File: config.mk
export PLATFORM = ihp-sg13g2
export DESIGN_NAME = mul_arbiter
export DESIGN_NICKNAME = d
export VERILOG_FILES = /design/src/rtl/mul_arbiter.sv
export SDC_FILE = /design/constraint.sdc
export NUM_CORES = 1
export LEC_CHECK = 0
export ABC_AREA = 1
export BUFFER_PORTS_ARGS = -buffer_cell sg13g2_buf_2
export CAP_MARGIN = 20
export CORE_MARGIN = 20
export CORE_UTILIZATION = 50
export CTS_BUF_LIST = sg13g2_buf_2
export DETAILED_ROUTE_END_ITERATION = 8
export HOLD_SLACK_MARGIN = 0.02
export PLACE_DENSITY_LB_ADDON = 0.15
export SETUP_SLACK_MARGIN = 0.2
export SLEW_MARGIN = 20
export SYNTH_ARGS = -nofsm -noshare
export SYNTH_HDL_FRONTEND = slang
export SYNTH_SLANG_ARGS = --single-unit
File: constraint.sdc
create_clock -name clk -period 1.95 [get_ports clk]
set_input_delay 0.39 -clock clk [delete_from_list [all_inputs] [get_ports clk]]
set_output_delay 0.39 -clock clk [all_outputs]
set_load 0.03 [all_outputs]
File: src/rtl/mul_arbiter.sv
// mul_arbiter: round-robin sequencer sharing one
// combinational multiplier among N requesting cores.
module mul_arbiter #(
  parameter  int N   = 4,
  parameter  int W   = 8,
  localparam int IDW = $clog2(N)
) (
  input  logic           clk,
  input  logic           rst_n,
  input  logic [N-1:0]   req,
  input  logic [N*W-1:0] a_in,
  input  logic [N*W-1:0] b_in,
  output logic [N-1:0]   gnt,
  output logic [IDW-1:0] gnt_id,
  output logic [N-1:0]   done,
  output logic [W-1:0]   result,
  output logic           busy,
  output logic [W-1:0]   mul_a,
  output logic [W-1:0]   mul_b,
  input  logic [W-1:0]   mul_result
);

  typedef enum logic [1:0] {
    IDLE  = 2'd0,
    ISSUE = 2'd1,
    DONE  = 2'd2
  } state_t;

  state_t         r_state;
  state_t         w_state_nxt;
  logic [IDW-1:0] r_last;
  logic [IDW-1:0] w_last_nxt;
  logic [N-1:0]   r_gnt;
  logic [N-1:0]   w_gnt_nxt;
  logic [N-1:0]   r_done;
  logic [N-1:0]   w_done_nxt;
  logic [IDW-1:0] r_gnt_id;
  logic [IDW-1:0] w_id_nxt;
  logic [W-1:0]   r_result;
  logic [W-1:0]   w_res_nxt;
  logic [W-1:0]   r_mul_a;
  logic [W-1:0]   w_a_nxt;
  logic [W-1:0]   r_mul_b;
  logic [W-1:0]   w_b_nxt;

  logic           w_found;
  logic [IDW-1:0] w_win;
  logic [IDW-1:0] w_cand;
  int             w_idx;

  // Round-robin search starting just after the last served core
  always_comb begin
    w_found = 1'b0;
    w_win   = '0;
    w_cand  = '0;
    w_idx   = 0;
    for (int k = 1; k <= N; k++) begin
      w_idx  = (int'(r_last) + k) % N;
      w_cand = IDW'(w_idx);
      if (!w_found && req[w_cand]) begin
        w_found = 1'b1;
        w_win   = w_cand;
      end
    end
  end

  // Next-state and next-register values
  always_comb begin
    w_state_nxt = r_state;
    w_gnt_nxt   = '0;
    w_done_nxt  = '0;
    w_id_nxt    = r_gnt_id;
    w_last_nxt  = r_last;
    w_res_nxt   = r_result;
    w_a_nxt     = r_mul_a;
    w_b_nxt     = r_mul_b;
    unique case (r_state)
      IDLE: begin
        if (w_found) begin
          w_gnt_nxt   = N'(1) << w_win;
          w_id_nxt    = w_win;
          w_a_nxt     = a_in[w_win*W +: W];
          w_b_nxt     = b_in[w_win*W +: W];
          w_state_nxt = ISSUE;
        end
      end
      ISSUE: begin
        w_res_nxt   = mul_result;
        w_done_nxt  = N'(1) << r_gnt_id;
        w_state_nxt = DONE;
      end
      DONE: begin
        w_last_nxt  = r_gnt_id;
        w_state_nxt = IDLE;
      end
      default: begin
        w_state_nxt = IDLE;
      end
    endcase
  end

  // State and datapath registers; last starts at N-1 so core 0 leads
  always_ff @(posedge clk or negedge rst_n) begin
    if (!rst_n) begin
      r_state  <= IDLE;
      r_last   <= IDW'(N - 1);
      r_gnt    <= '0;
      r_done   <= '0;
      r_gnt_id <= '0;
      r_result <= '0;
      r_mul_a  <= '0;
      r_mul_b  <= '0;
    end else begin
      r_state  <= w_state_nxt;
      r_last   <= w_last_nxt;
      r_gnt    <= w_gnt_nxt;
      r_done   <= w_done_nxt;
      r_gnt_id <= w_id_nxt;
      r_result <= w_res_nxt;
      r_mul_a  <= w_a_nxt;
      r_mul_b  <= w_b_nxt;
    end
  end

  assign gnt    = r_gnt;
  assign done   = r_done;
  assign gnt_id = r_gnt_id;
  assign result = r_result;
  assign mul_a  = r_mul_a;
  assign mul_b  = r_mul_b;
  assign busy   = (r_state != IDLE);

endmodule

# Word-level counts from Yosys, hierarchy flattened
# Index checks and enable logic that the tools add are counted.
# Widths: inputs -> output; s select.
# totals
ff_bits	38
inputBits	78
# classes
n_addsub	4
n_lt_le_gt_ge	4
eq_ne	3
shifts	4
n_mux	21
reduce_logical	9
# op_table
cell	n
$shiftx 32x6->8	2
$lt 2x3->1 const B	4
$mux 4	3
$mux 2	5
$bmux 1 s2	4
$mux 1	8
$shl 1x2->4 const A	2
$add 2x1->2 const B	2
$add 2x2->2 const B	2
$pmux 2 s2	1
$logic_and 1x1->1	3
$logic_not 1->1	3
$eq 2x1->1 const B	1
$eq 2x2->1 const B	1
$logic_not 2->1	1
$ne 2x2->1 const B	1
$reduce_and 2->1	1
$reduce_bool 2->1	1

# Depth between registers and ports, before layout
# Gate-level depths: netlist (run 1).
# depth
depth_word	16
mapped_depth	15

# Least setup slack after synthesis (run 1)
# Ideal clock, no wire load.
# synth_path
path_kind	input -> register
start	input req[2]
end	register r_mul_b[4], in the netlist mul_b[4]
setup_ns	0.120
arrival_time_ns	1.238
t_required_ns	1.830
setup_slack_ns	0.592
cell_stages	12
path_buffers	2
cell_sequence	inv_1 > nand2_1 > nand2_1 > nor2_1 > o21ai_1 > nand3_1 > buf_4 > nor2_2 > buf_8 > a21oi_1 > nor2b_1 > nor2_1
# synth_between
elab_chain_len	13
word_cells_on_any_way	24
cone_classes	1 x shift; 16 x mux; 7 x reduce/logical
# synth_rtl
item	line_no	rtl
start, declared	10	input logic [N-1:0] req,
$bmux 1 s2	60	if (!w_found && req[w_cand]) begin
$mux 1 (not written as such)	60	
$mux 1	60	
$logic_not 1->1	60	
$logic_and 1x1->1	60	
$mux 1	60	
$logic_not 1->1	60	
$logic_and 1x1->1	60	
$mux 1	60	
$logic_not 1->1	60	
$logic_and 1x1->1	60	
$mux 2 / $mux 1 (equally long branches)	60	
$shiftx 32x6->8 / $reduce_and 2->1 (equally long branches)	-	
end signal, assigned	121	r_mul_b <= w_b_nxt;
end, declared	43	logic [W-1:0] r_mul_b;
# Several ways; a longest one is shown, not always the timed one. The select of a mux whose other input is x is not followed.
# A chain may end at the register's enable or synchronous reset.

# Final worst setup path (run 1)
# layout_path
start	register r_last[0]
end	register r_mul_a[2], in the netlist mul_a[2]
# layout_between
elab_chain_len	14
word_cells_on_any_way	28
cone_classes	4 x add/sub; 1 x shift; 16 x mux; 7 x reduce/logical
# layout_rtl
item	line_no	rtl
start, declared	31	logic [IDW-1:0] r_last;
start signal, assigned	106	r_last <= IDW'(N - 1);
start signal, assigned	115	r_last <= w_last_nxt;
$add 2x1->2	58	w_idx = (int'(r_last) + k) % N;
$bmux 1 s2	60	
$mux 1 (not written as such)	60	
$mux 1	60	
$logic_not 1->1	60	
$logic_and 1x1->1	60	
$mux 1	60	
$logic_not 1->1	60	
$logic_and 1x1->1	60	
$mux 1	60	
$logic_not 1->1	60	
$logic_and 1x1->1	60	
$mux 2 / $mux 1 (equally long branches)	60	
$shiftx 32x6->8 / $reduce_and 2->1 (equally long branches)	-	
end signal, assigned	120	r_mul_a <= w_a_nxt;
end, declared	41	logic [W-1:0] r_mul_a;
# Several ways; a longest one is shown, not always the timed one. The select of a mux whose other input is x is not followed.

==> results of run 1 <==
cell usage after synthesis, drive strengths merged:
cell type  instances
mux2               8
nand4              1
xnor2              1
nand2             61
dfrbpq            38
nor2b             22
nand3             51
nor2              45
a21oi             18
xor2               1
o21ai              3
nor3               7
nand2b             2
inv               16
buf               14
critical path, cell delays in order (launching register included):
cell and delay (ns):
dfrbpq_2 0.22, buf_2 0.12, nand2_1 0.05, nand2_1 0.09
nor2_1 0.10, nor2_1 0.06, nand2_1 0.07, nand3_1 0.10
nand2_2 0.10, buf_4 0.13, buf_1 0.12, nand2_2 0.08
nor2b_1 0.06, nor2_1 0.04, nor2b_1 0.08, nor2b_1 0.05
cells by family after synthesis:
group	Yosys count	synth area share (%)
AND/OR/NAND/NOR	189	38.1
flip-flops	38	45.9
buffers and inverters	30	6.94
AO/OA/AOI/OAI	21	4.70
multiplexers	8	3.58
XOR/XNOR	2	0.716
cell type report:
cell class	instances	area share [%]
multi-input combinational	220	36.2
timing repair buffer	152	25.1
inverter	16	1.68
clock buffer	9	1.54
sequential	38	35.3
clock inverter	2	0.206
per-stage QoR:
stage	hold slack, ns	cell area [µm²]	cells
after global placement	0.287	5110	417
final	0.304	5290	437
after floorplan	0.326	4050	288
after global routing	0.297	5290	437
after CTS	0.304	5200	428
after detailed placement	0.284	5110	417
per-layer routing:
metal	track usage, %	routed length, µm	up-vias
Metal2	20.5	5410	1029
Metal3	13.8	4620	67
Metal1	-	-	1260
Metal5	0	10	-
Metal4	0.249	330	3
flip-flops by register name (all words and copies together) (netlist names):
register	flops
mul_b	8
gnt	4
r_state	2
result	8
done	4
gnt_id	2
r_last	2
mul_a	8
repair_timing:
| action | 4_1_cts | 5_1_grt |
|---|---|---|
| setup endpoints to repair | 0 | 16 |
| setup buffers | 0 | 9 |
| gates resized for setup | 0 | 7 |
worst paths after layout:
check | endpoint | slack, ns
setup / recovery | mul_a[2] | 0.38
hold / removal | r_state[1] | 0.30
setup reg to reg | mul_a[2] | 0.38
hold reg to reg | r_state[1] | 0.30
max in group asynchronous | mul_a[5] | 1.05
min in group asynchronous | mul_a[1] | 0.37
==> impl_metrics.ini, run 1 <==
[run_status]
status = finished, final reports clean

[job]
cap_violations = 0

[global_route]
grt_overflow = 0
grt_pass1_vias = 2435
grt_usage_pct = 8.41
grt_max_degree = 9
antenna_found_initial = 0
grt_pass1_wl_um = 15700

[sta]
rsz0062_at_grt = no
fin_tns_setup_ns = 0
setup_viol = 0
max-slew-margin-rel_pct = 90.0
hold_viol = 0
finalCritPeriodShare_pct = 80.3
clock_skew_ns = 0.0148
tightest_slew_ns = 0.250
setup_slack_ns = 0.385
finalCriticalPeriod_ns = 1.57
drv_fanout = 0
slew_violations = 0
fmax_mhz = 639

[placement]
place.gp.congestion = 0.594
dpl.hpwl_um = 8490
dpl_worst_slack_ns = 0.203
numPortBuffers = 112

[clocking]
cts_buffer_depth = 2
cts.clk_slew.worst_paths_ns = 0.07
cts_sinks = 38
cts_root_buf = buf_2
clock_latency_ns = 0.26
htree_levels = 3
cts_tree = built
hold_buffers = 0
cts-buffers-inserted = 9

[finish]
antenna_cells = 0
mostFrequentLayoutCells = 128 x buf_2, 58 x nand2_1, 51 x nand3_1
final_nets = 515
layout_commonest_cell = buf_2
fill_cells = 422
fin_util_pct = 67.7
register_area_um2 = 1860
multi_input_area_um2 = 1910
drive_above_1_share_pct = 31.6
area_growth_pct = 30.4

[routing]
via_per_inst = 5.40
wl_per_cell_um = 23.7
antenna_left = 0
drtIter0Drc = 117
drc_errors = 0
postRouteWirelength_um = 10400
vias = 2359
dr.pass1.iters = 4

[setup_path]
path_max_fanout = 8
critical_path.startpoint = r_last[0]
ff2ff_path_depth = 15
critPathCaptureType = register
start_kind = register
cp.arrival_ns = 1.71
timing.rr.start = r_last[0]
path_class = reg2reg
worstPathRequired_ns = 2.09

[hold_path]
whs_path_depth = 1
hold_start = r_state[1]
worstHoldPathType = reg2reg

[floorplanning]
die_x_um = 130
chipHeight_um = 130
n_tap_cell = 0
io_pins = 113
start_util_pct = 51.9
die_area_um2 = 16900
row_count = 23
core-area_um2 = 7800

[yosys]
syn_avg_cell_area_um2 = 14.1
ys_seq_area_share_pct = 45.9
yosys.area.top_type = dfrbpq_1
netlist_area_um2 = 4050
syn_nets = 366
ys_types = 22
netlist.area_leader.share_pct = 45.9
postSynthCellCount = 288
yosys_warnings = 1
synth_seq_cells = 38
synth_area_leaders = dfrbpq_1 46%, nand3_1 11%, nand2_1 10%, nor2_1 7.7%, nor2b_1 4.7%
Power of run 1 is not shown: default switching activity piles up to over one toggle a cycle in this logic, so the estimate is an artifact.
==> run 2, diff against run 1 <==
clock period = 1.5 ns   (was 1.95 ns; I/O delays follow)
==> impl_metrics.ini, run 2 (synthesis results as in run 1) <==
[sta]
fin_tns_setup_ns = 0
fmax_mhz = 702
setup_slack_ns = 0.0756
clock_skew_ns = 0.00944
rsz0062_at_grt = yes
slew_violations = 0
setup_viol = 0
tightest_slew_ns = 0.242
finalCritPeriodShare_pct = 95.0
finalCriticalPeriod_ns = 1.42
hold_viol = 0
drv_fanout = 0
max-slew-margin-rel_pct = 90.3

[finish]
final_nets = 525
fin_util_pct = 71.7
drive_above_1_share_pct = 37.6
mostFrequentLayoutCells = 132 x buf_2, 51 x nand2_1, 51 x nand3_1
area_growth_pct = 38.0
layout_commonest_cell = buf_2
antenna_cells = 0
final_cell_area_um2 = 5590

[floorplanning]
core-area_um2 = 7800
die_area_um2 = 16900
chipHeight_um = 130
die_x_um = 130
row_count = 23
n_tap_cell = 0
start_util_pct = 51.9
io_pins = 113

[routing]
vias = 2312
wl_metal2_um = 5470
dr.pass1.iters = 4
drtIter0Drc = 120
antenna_left = 0
drc_errors = 0
dr_wl_metal3_um = 4660
via_per_inst = 5.17
metal4_wirelength_um = 140
postRouteWirelength_um = 10300
wl_per_cell_um = 23.0
dr.max_layer_used = Metal4

[placement]
placed_cell_area_um2 = 5230
dpl.hpwl_um = 8370
numPortBuffers = 112
place.gp.congestion = 0.586
dpl_worst_slack_ns = -0.0557

[global_route]
grt_max_degree = 9
grt_pass1_wl_um = 15600
grt_overflow = 0
antenna_found_initial = 0
grt_usage_pct = 8.37
grt_pass1_vias = 2359

[clocking]
cts_sinks = 38
cts-buffers-inserted = 9
cts.clk_slew.worst_paths_ns = 0.06
cts_tree = built
cts_root_buf = buf_2
cts_buffer_depth = 2
htree_levels = 3
clock_latency_ns = 0.24

[job]
cap_violations = 0

[setup_path]
crit_slowest_cell = dfrbpq_2
path_delay_family = simple AND/OR/NAND/NOR gates
cp.arrival_ns = 1.55
path_class = reg2reg
crit_top_cell = nand2_1
start_kind = register
critPathCaptureType = register
cp_cell_sequence = buf_2 -> xor2_1 -> nand2_1 -> nand2_2 -> nand2_1 -> nand3_1 -> nand2_2 -> nor2_2 -> buf_2 -> buf_8 -> nand2_1 -> nand3_1 -> nor2b_1 -> nor2_1
crit_path_max_incr_delay_ns = 0.22
worstPathRequired_ns = 1.62
crit_buf_inv = 3
path_max_fanout = 6

[hold_path]
worstHoldPathType = in2reg

[run_status]
status = finished, final reports clean
[run 2: changes by cell type in the layout (fill, tap and decap cells not counted), moves of 2 or more]
cell | before | now
a21oi_1 | 18 | 16
a21oi_2 | 0 | 2
buf_1 | 32 | 26
buf_2 | 128 | 132
buf_4 | 1 | 4
buf_8 | 0 | 9
nand2_1 | 58 | 51
nand2_2 | 3 | 10
nor2_1 | 42 | 39
nor2_2 | 3 | 6
[run 2: final timing paths]
| path | start | cells past startpoint | slack (ns) | end |
|---|---|---|---|---|
| max | r_last[0] | 14 | 0.08 | mul_a[1] |
| max reg2reg | r_last[0] | 14 | 0.08 | mul_a[1] |
| min reg2reg | r_state[1] | 1 | 0.30 | r_state[1] |
| min | mul_result[5] | 2 | 0.25 | result[5] |
| max in group asynchronous | rst_n | 3 | 0.83 | gnt[2] |
| min in group asynchronous | rst_n | 1 | 0.30 | gnt_id[1] |
[run 2: per-layer routing]
layer / vias to the layer above / global-route usage (%)
Metal5: - / 0
Metal4: 0 / 0
Metal3: 28 / 13.6
Metal2: 1004 / 20.8
Metal1: 1280 / -
[run 2: final cells by class]
class	count	area, µm²
clock buffer	9	81.6
clock inverter	2	10.9
fill	393	2210
inverter	16	94.3
multi-input combinational	220	1970
sequential	38	1860
timing repair buffer	162	1570
[run 2: worst reg2reg max path: stages, from the launching register on]
cell and delay (ns):
dfrbpq_2 0.22, buf_2 0.11, xor2_1 0.12, nand2_1 0.08, nand2_2 0.05, nand2_1 0.07
nand3_1 0.06, nand2_2 0.12, nor2_2 0.08, buf_2 0.12, buf_8 0.09, nand2_1 0.04
nand3_1 0.04, nor2b_1 0.05, nor2_1 0.06
[run 2: timing repair]
| item | CTS | global route |
|---|---|---|
| resized for setup | 20 | 11 |
| hold buffers | 0 | 0 |
| endpoints found under the setup margin | 17 | 21 |
| setup buffers | 6 | 9 |
| cloned | 0 | 0 |
| pin swaps | 9 | 5 |
[run 2: per-stage QoR]
step                hold WS [ns]  cells
detailed placement         0.294    421
CTS                        0.237    438
global route               0.223    447
global placement           0.289    421
floorplan                  0.326    288
finish                     0.251    447
Power of run 2 is left out for the same reason.
==> run 3, diff against run 2 <==
ABC_AREA = not set   (was 1)
CTS_BUF_LIST = not set   (was sg13g2_buf_2)
==> impl_metrics.ini, run 3 <==
[run_status]
status = finished, final reports clean

[power]
p_int_w = 0.00327
clkPwrFrac_pct = 9.1
p_sw_share_pct = 33.9
ir_drop_mv = 6.37
powerDensity_nw_per_um2 = 884
power_frac_comb_pct = 47.4
seqPwrFrac_pct = 43.5
leakage_nw = 184
p_sw_w = 0.00168

[sta]
tightest_slew_ns = 0.362
fmax_mhz = 794
hold_viol = 0
setup_viol = 0
fin_tns_setup_ns = 0
max-slew-margin-rel_pct = 85.6
slew_violations = 0
drv_fanout = 0
finalCriticalPeriod_ns = 1.26
finalCritPeriodShare_pct = 84.0
clock_skew_ns = 0.00761
rsz0062_at_grt = yes

[setup_path]
cp.arrival_ns = 1.37
worstPathRequired_ns = 1.61
path_class = reg2reg
ff2ff_path_depth = 7
timing.rr.start = r_last[1]
critPathCaptureType = register
path_max_fanout = 7
critical_path.startpoint = r_last[1]
start_kind = register
crit_path_end = mul_b[2]
rr_endpoint = mul_b[2]
r2r_slack_ns = 0.24

[yosys]
postSynthCellCount = 281
synth_ff_type = dfrbpq_1
ys_seq_area_share_pct = 43.3
netlist_area_um2 = 4300
yosys.area.top_type = dfrbpq_1
synth_area_leaders = dfrbpq_1 43%, mux2_1 9.7%, a21oi_1 7.2%, nor2_1 5.6%, o21ai_1 5.5%
netlist.area_leader.share_pct = 43.3
syn_nets = 359
yosys_warnings = 1
syn_avg_cell_area_um2 = 15.3
ys_types = 23
synth_top_cells_by_count = 38 x dfrbpq_1, 34 x a21oi_1, 33 x nor2_1
synth_seq_cells = 38
synth_most_common_cell = dfrbpq_1

[global_route]
grt_max_degree = 9
grt_overflow = 0
grt_pass1_vias = 2472
antenna_found_initial = 0
grt_usage_pct = 8.30
grt_pass1_wl_um = 16000

[floorplanning]
row_count = 23
die_area_um2 = 17600
core-area_um2 = 8010
die_x_um = 133
chipHeight_um = 133
io_pins = 113
start_util_pct = 53.7
n_tap_cell = 0

[clocking]
cts-buffers-inserted = 9
cts_buffer_depth = 2
cts_root_buf = buf_4
cts_tree = built
hold_buffers = 0
cts_sinks = 38
cts.clk_slew.worst_paths_ns = 0.04
clock_latency_ns = 0.22
htree_levels = 3

[job]
cap_violations = 0

[finish]
layout_commonest_cell = buf_2
area_growth_pct = 30.3
fin_util_pct = 70.0
final_nets = 503
mostFrequentLayoutCells = 115 x buf_2, 37 x dfrbpq_1, 34 x a21oi_1
antenna_cells = 0
drive_above_1_share_pct = 31.8

[placement]
numPortBuffers = 112
dpl.hpwl_um = 8740
place.gp.congestion = 0.551

[routing]
wl_per_cell_um = 24.7
metal4_wirelength_um = 309
drc_errors = 0
postRouteWirelength_um = 10500
wl_metal2_um = 5660
dr_wl_metal3_um = 4510
via_per_inst = 5.45
antenna_left = 0
vias = 2315
dr.pass1.iters = 4
drtIter0Drc = 116

[hold_path]
worstHoldPathType = in2reg
hold_start = mul_result[5]
## run 3: critical path, stage by stage, from the launching register on
cell and delay, ns:
dfrbpq_2 0.22, nand2b_1 0.11, a21o_1 0.12, a221oi_1 0.18, buf_4 0.17, buf_8 0.09
mux2_1 0.16, a21o_1 0.11
## run 3: logic make-up after synthesis
kind of cell / after synthesis / share of synthesized area [%]
flops: 38 / 43.3
compound gates: 87 / 21.0
buf+inv: 37 / 7.59
mux: 24 / 10.2
simple gates: 95 / 18.0
## run 3: worst min path at each step
stage | cells after the start | to
detailed placement | 1 | done[0]
CTS | 2 | result[5]
global placement | 1 | done[1]
global route | 2 | result[1]
finish | 2 | result[5]
floorplan | 2 | done[0]
## run 3: cell type report
cell class | instances | area [µm²]
clock buffers | 9 | 131
clock inverters | 2 | 10.9
fillers | 414 | 2400
inverters | 19 | 105
multi-input cells | 206 | 2120
flip-flops and latches | 38 | 1860
repair buffers | 151 | 1380
## run 3: metal layers
layer   track usage, %  part of all wire, %  up-vias
Metal2            21.1                   54      999
Metal4           0.161                  2.9        0
Metal5               0                    0        -
Metal1               -                    -     1273
Metal3            13.0                   43       43
## run 3: power groups by stage
stage,Clock [W],Combinational [W],Sequential [W]
floorplan,0,0.00129,0.00250
global placement,0,0.00226,0.00216
detailed placement,0,0.00230,0.00217
CTS,0.000464,0.00235,0.00216
global route,0.000500,0.00255,0.00220
finish,0.000450,0.00235,0.00216
## run 3: what timing repair did
action / CTS / global route
setup buffers: 2 / 1
endpoints found under the setup margin: 6 / 16
gates resized for setup: 1 / 1
pin swaps: 0 / 8
## run 3: through the flow
step / instances / hold WS [ns] / total power (W) / instance area, µm² / setup slack [ns]
3_3_place_gp: 411 / 0.298 / 0.00442 / 5410 / 0.0925
5_1_grt: 425 / 0.243 / 0.00524 / 5610 / 0.157
3_5_place_dp: 411 / 0.299 / 0.00447 / 5410 / 0.0369
4_1_cts: 424 / 0.254 / 0.00498 / 5600 / 0.220
6_report: 425 / 0.266 / 0.00496 / 5610 / 0.240
2_1_floorplan: 281 / 0.288 / 0.00379 / 4340 / 0.201
Power figures use the tool's default switching activity.
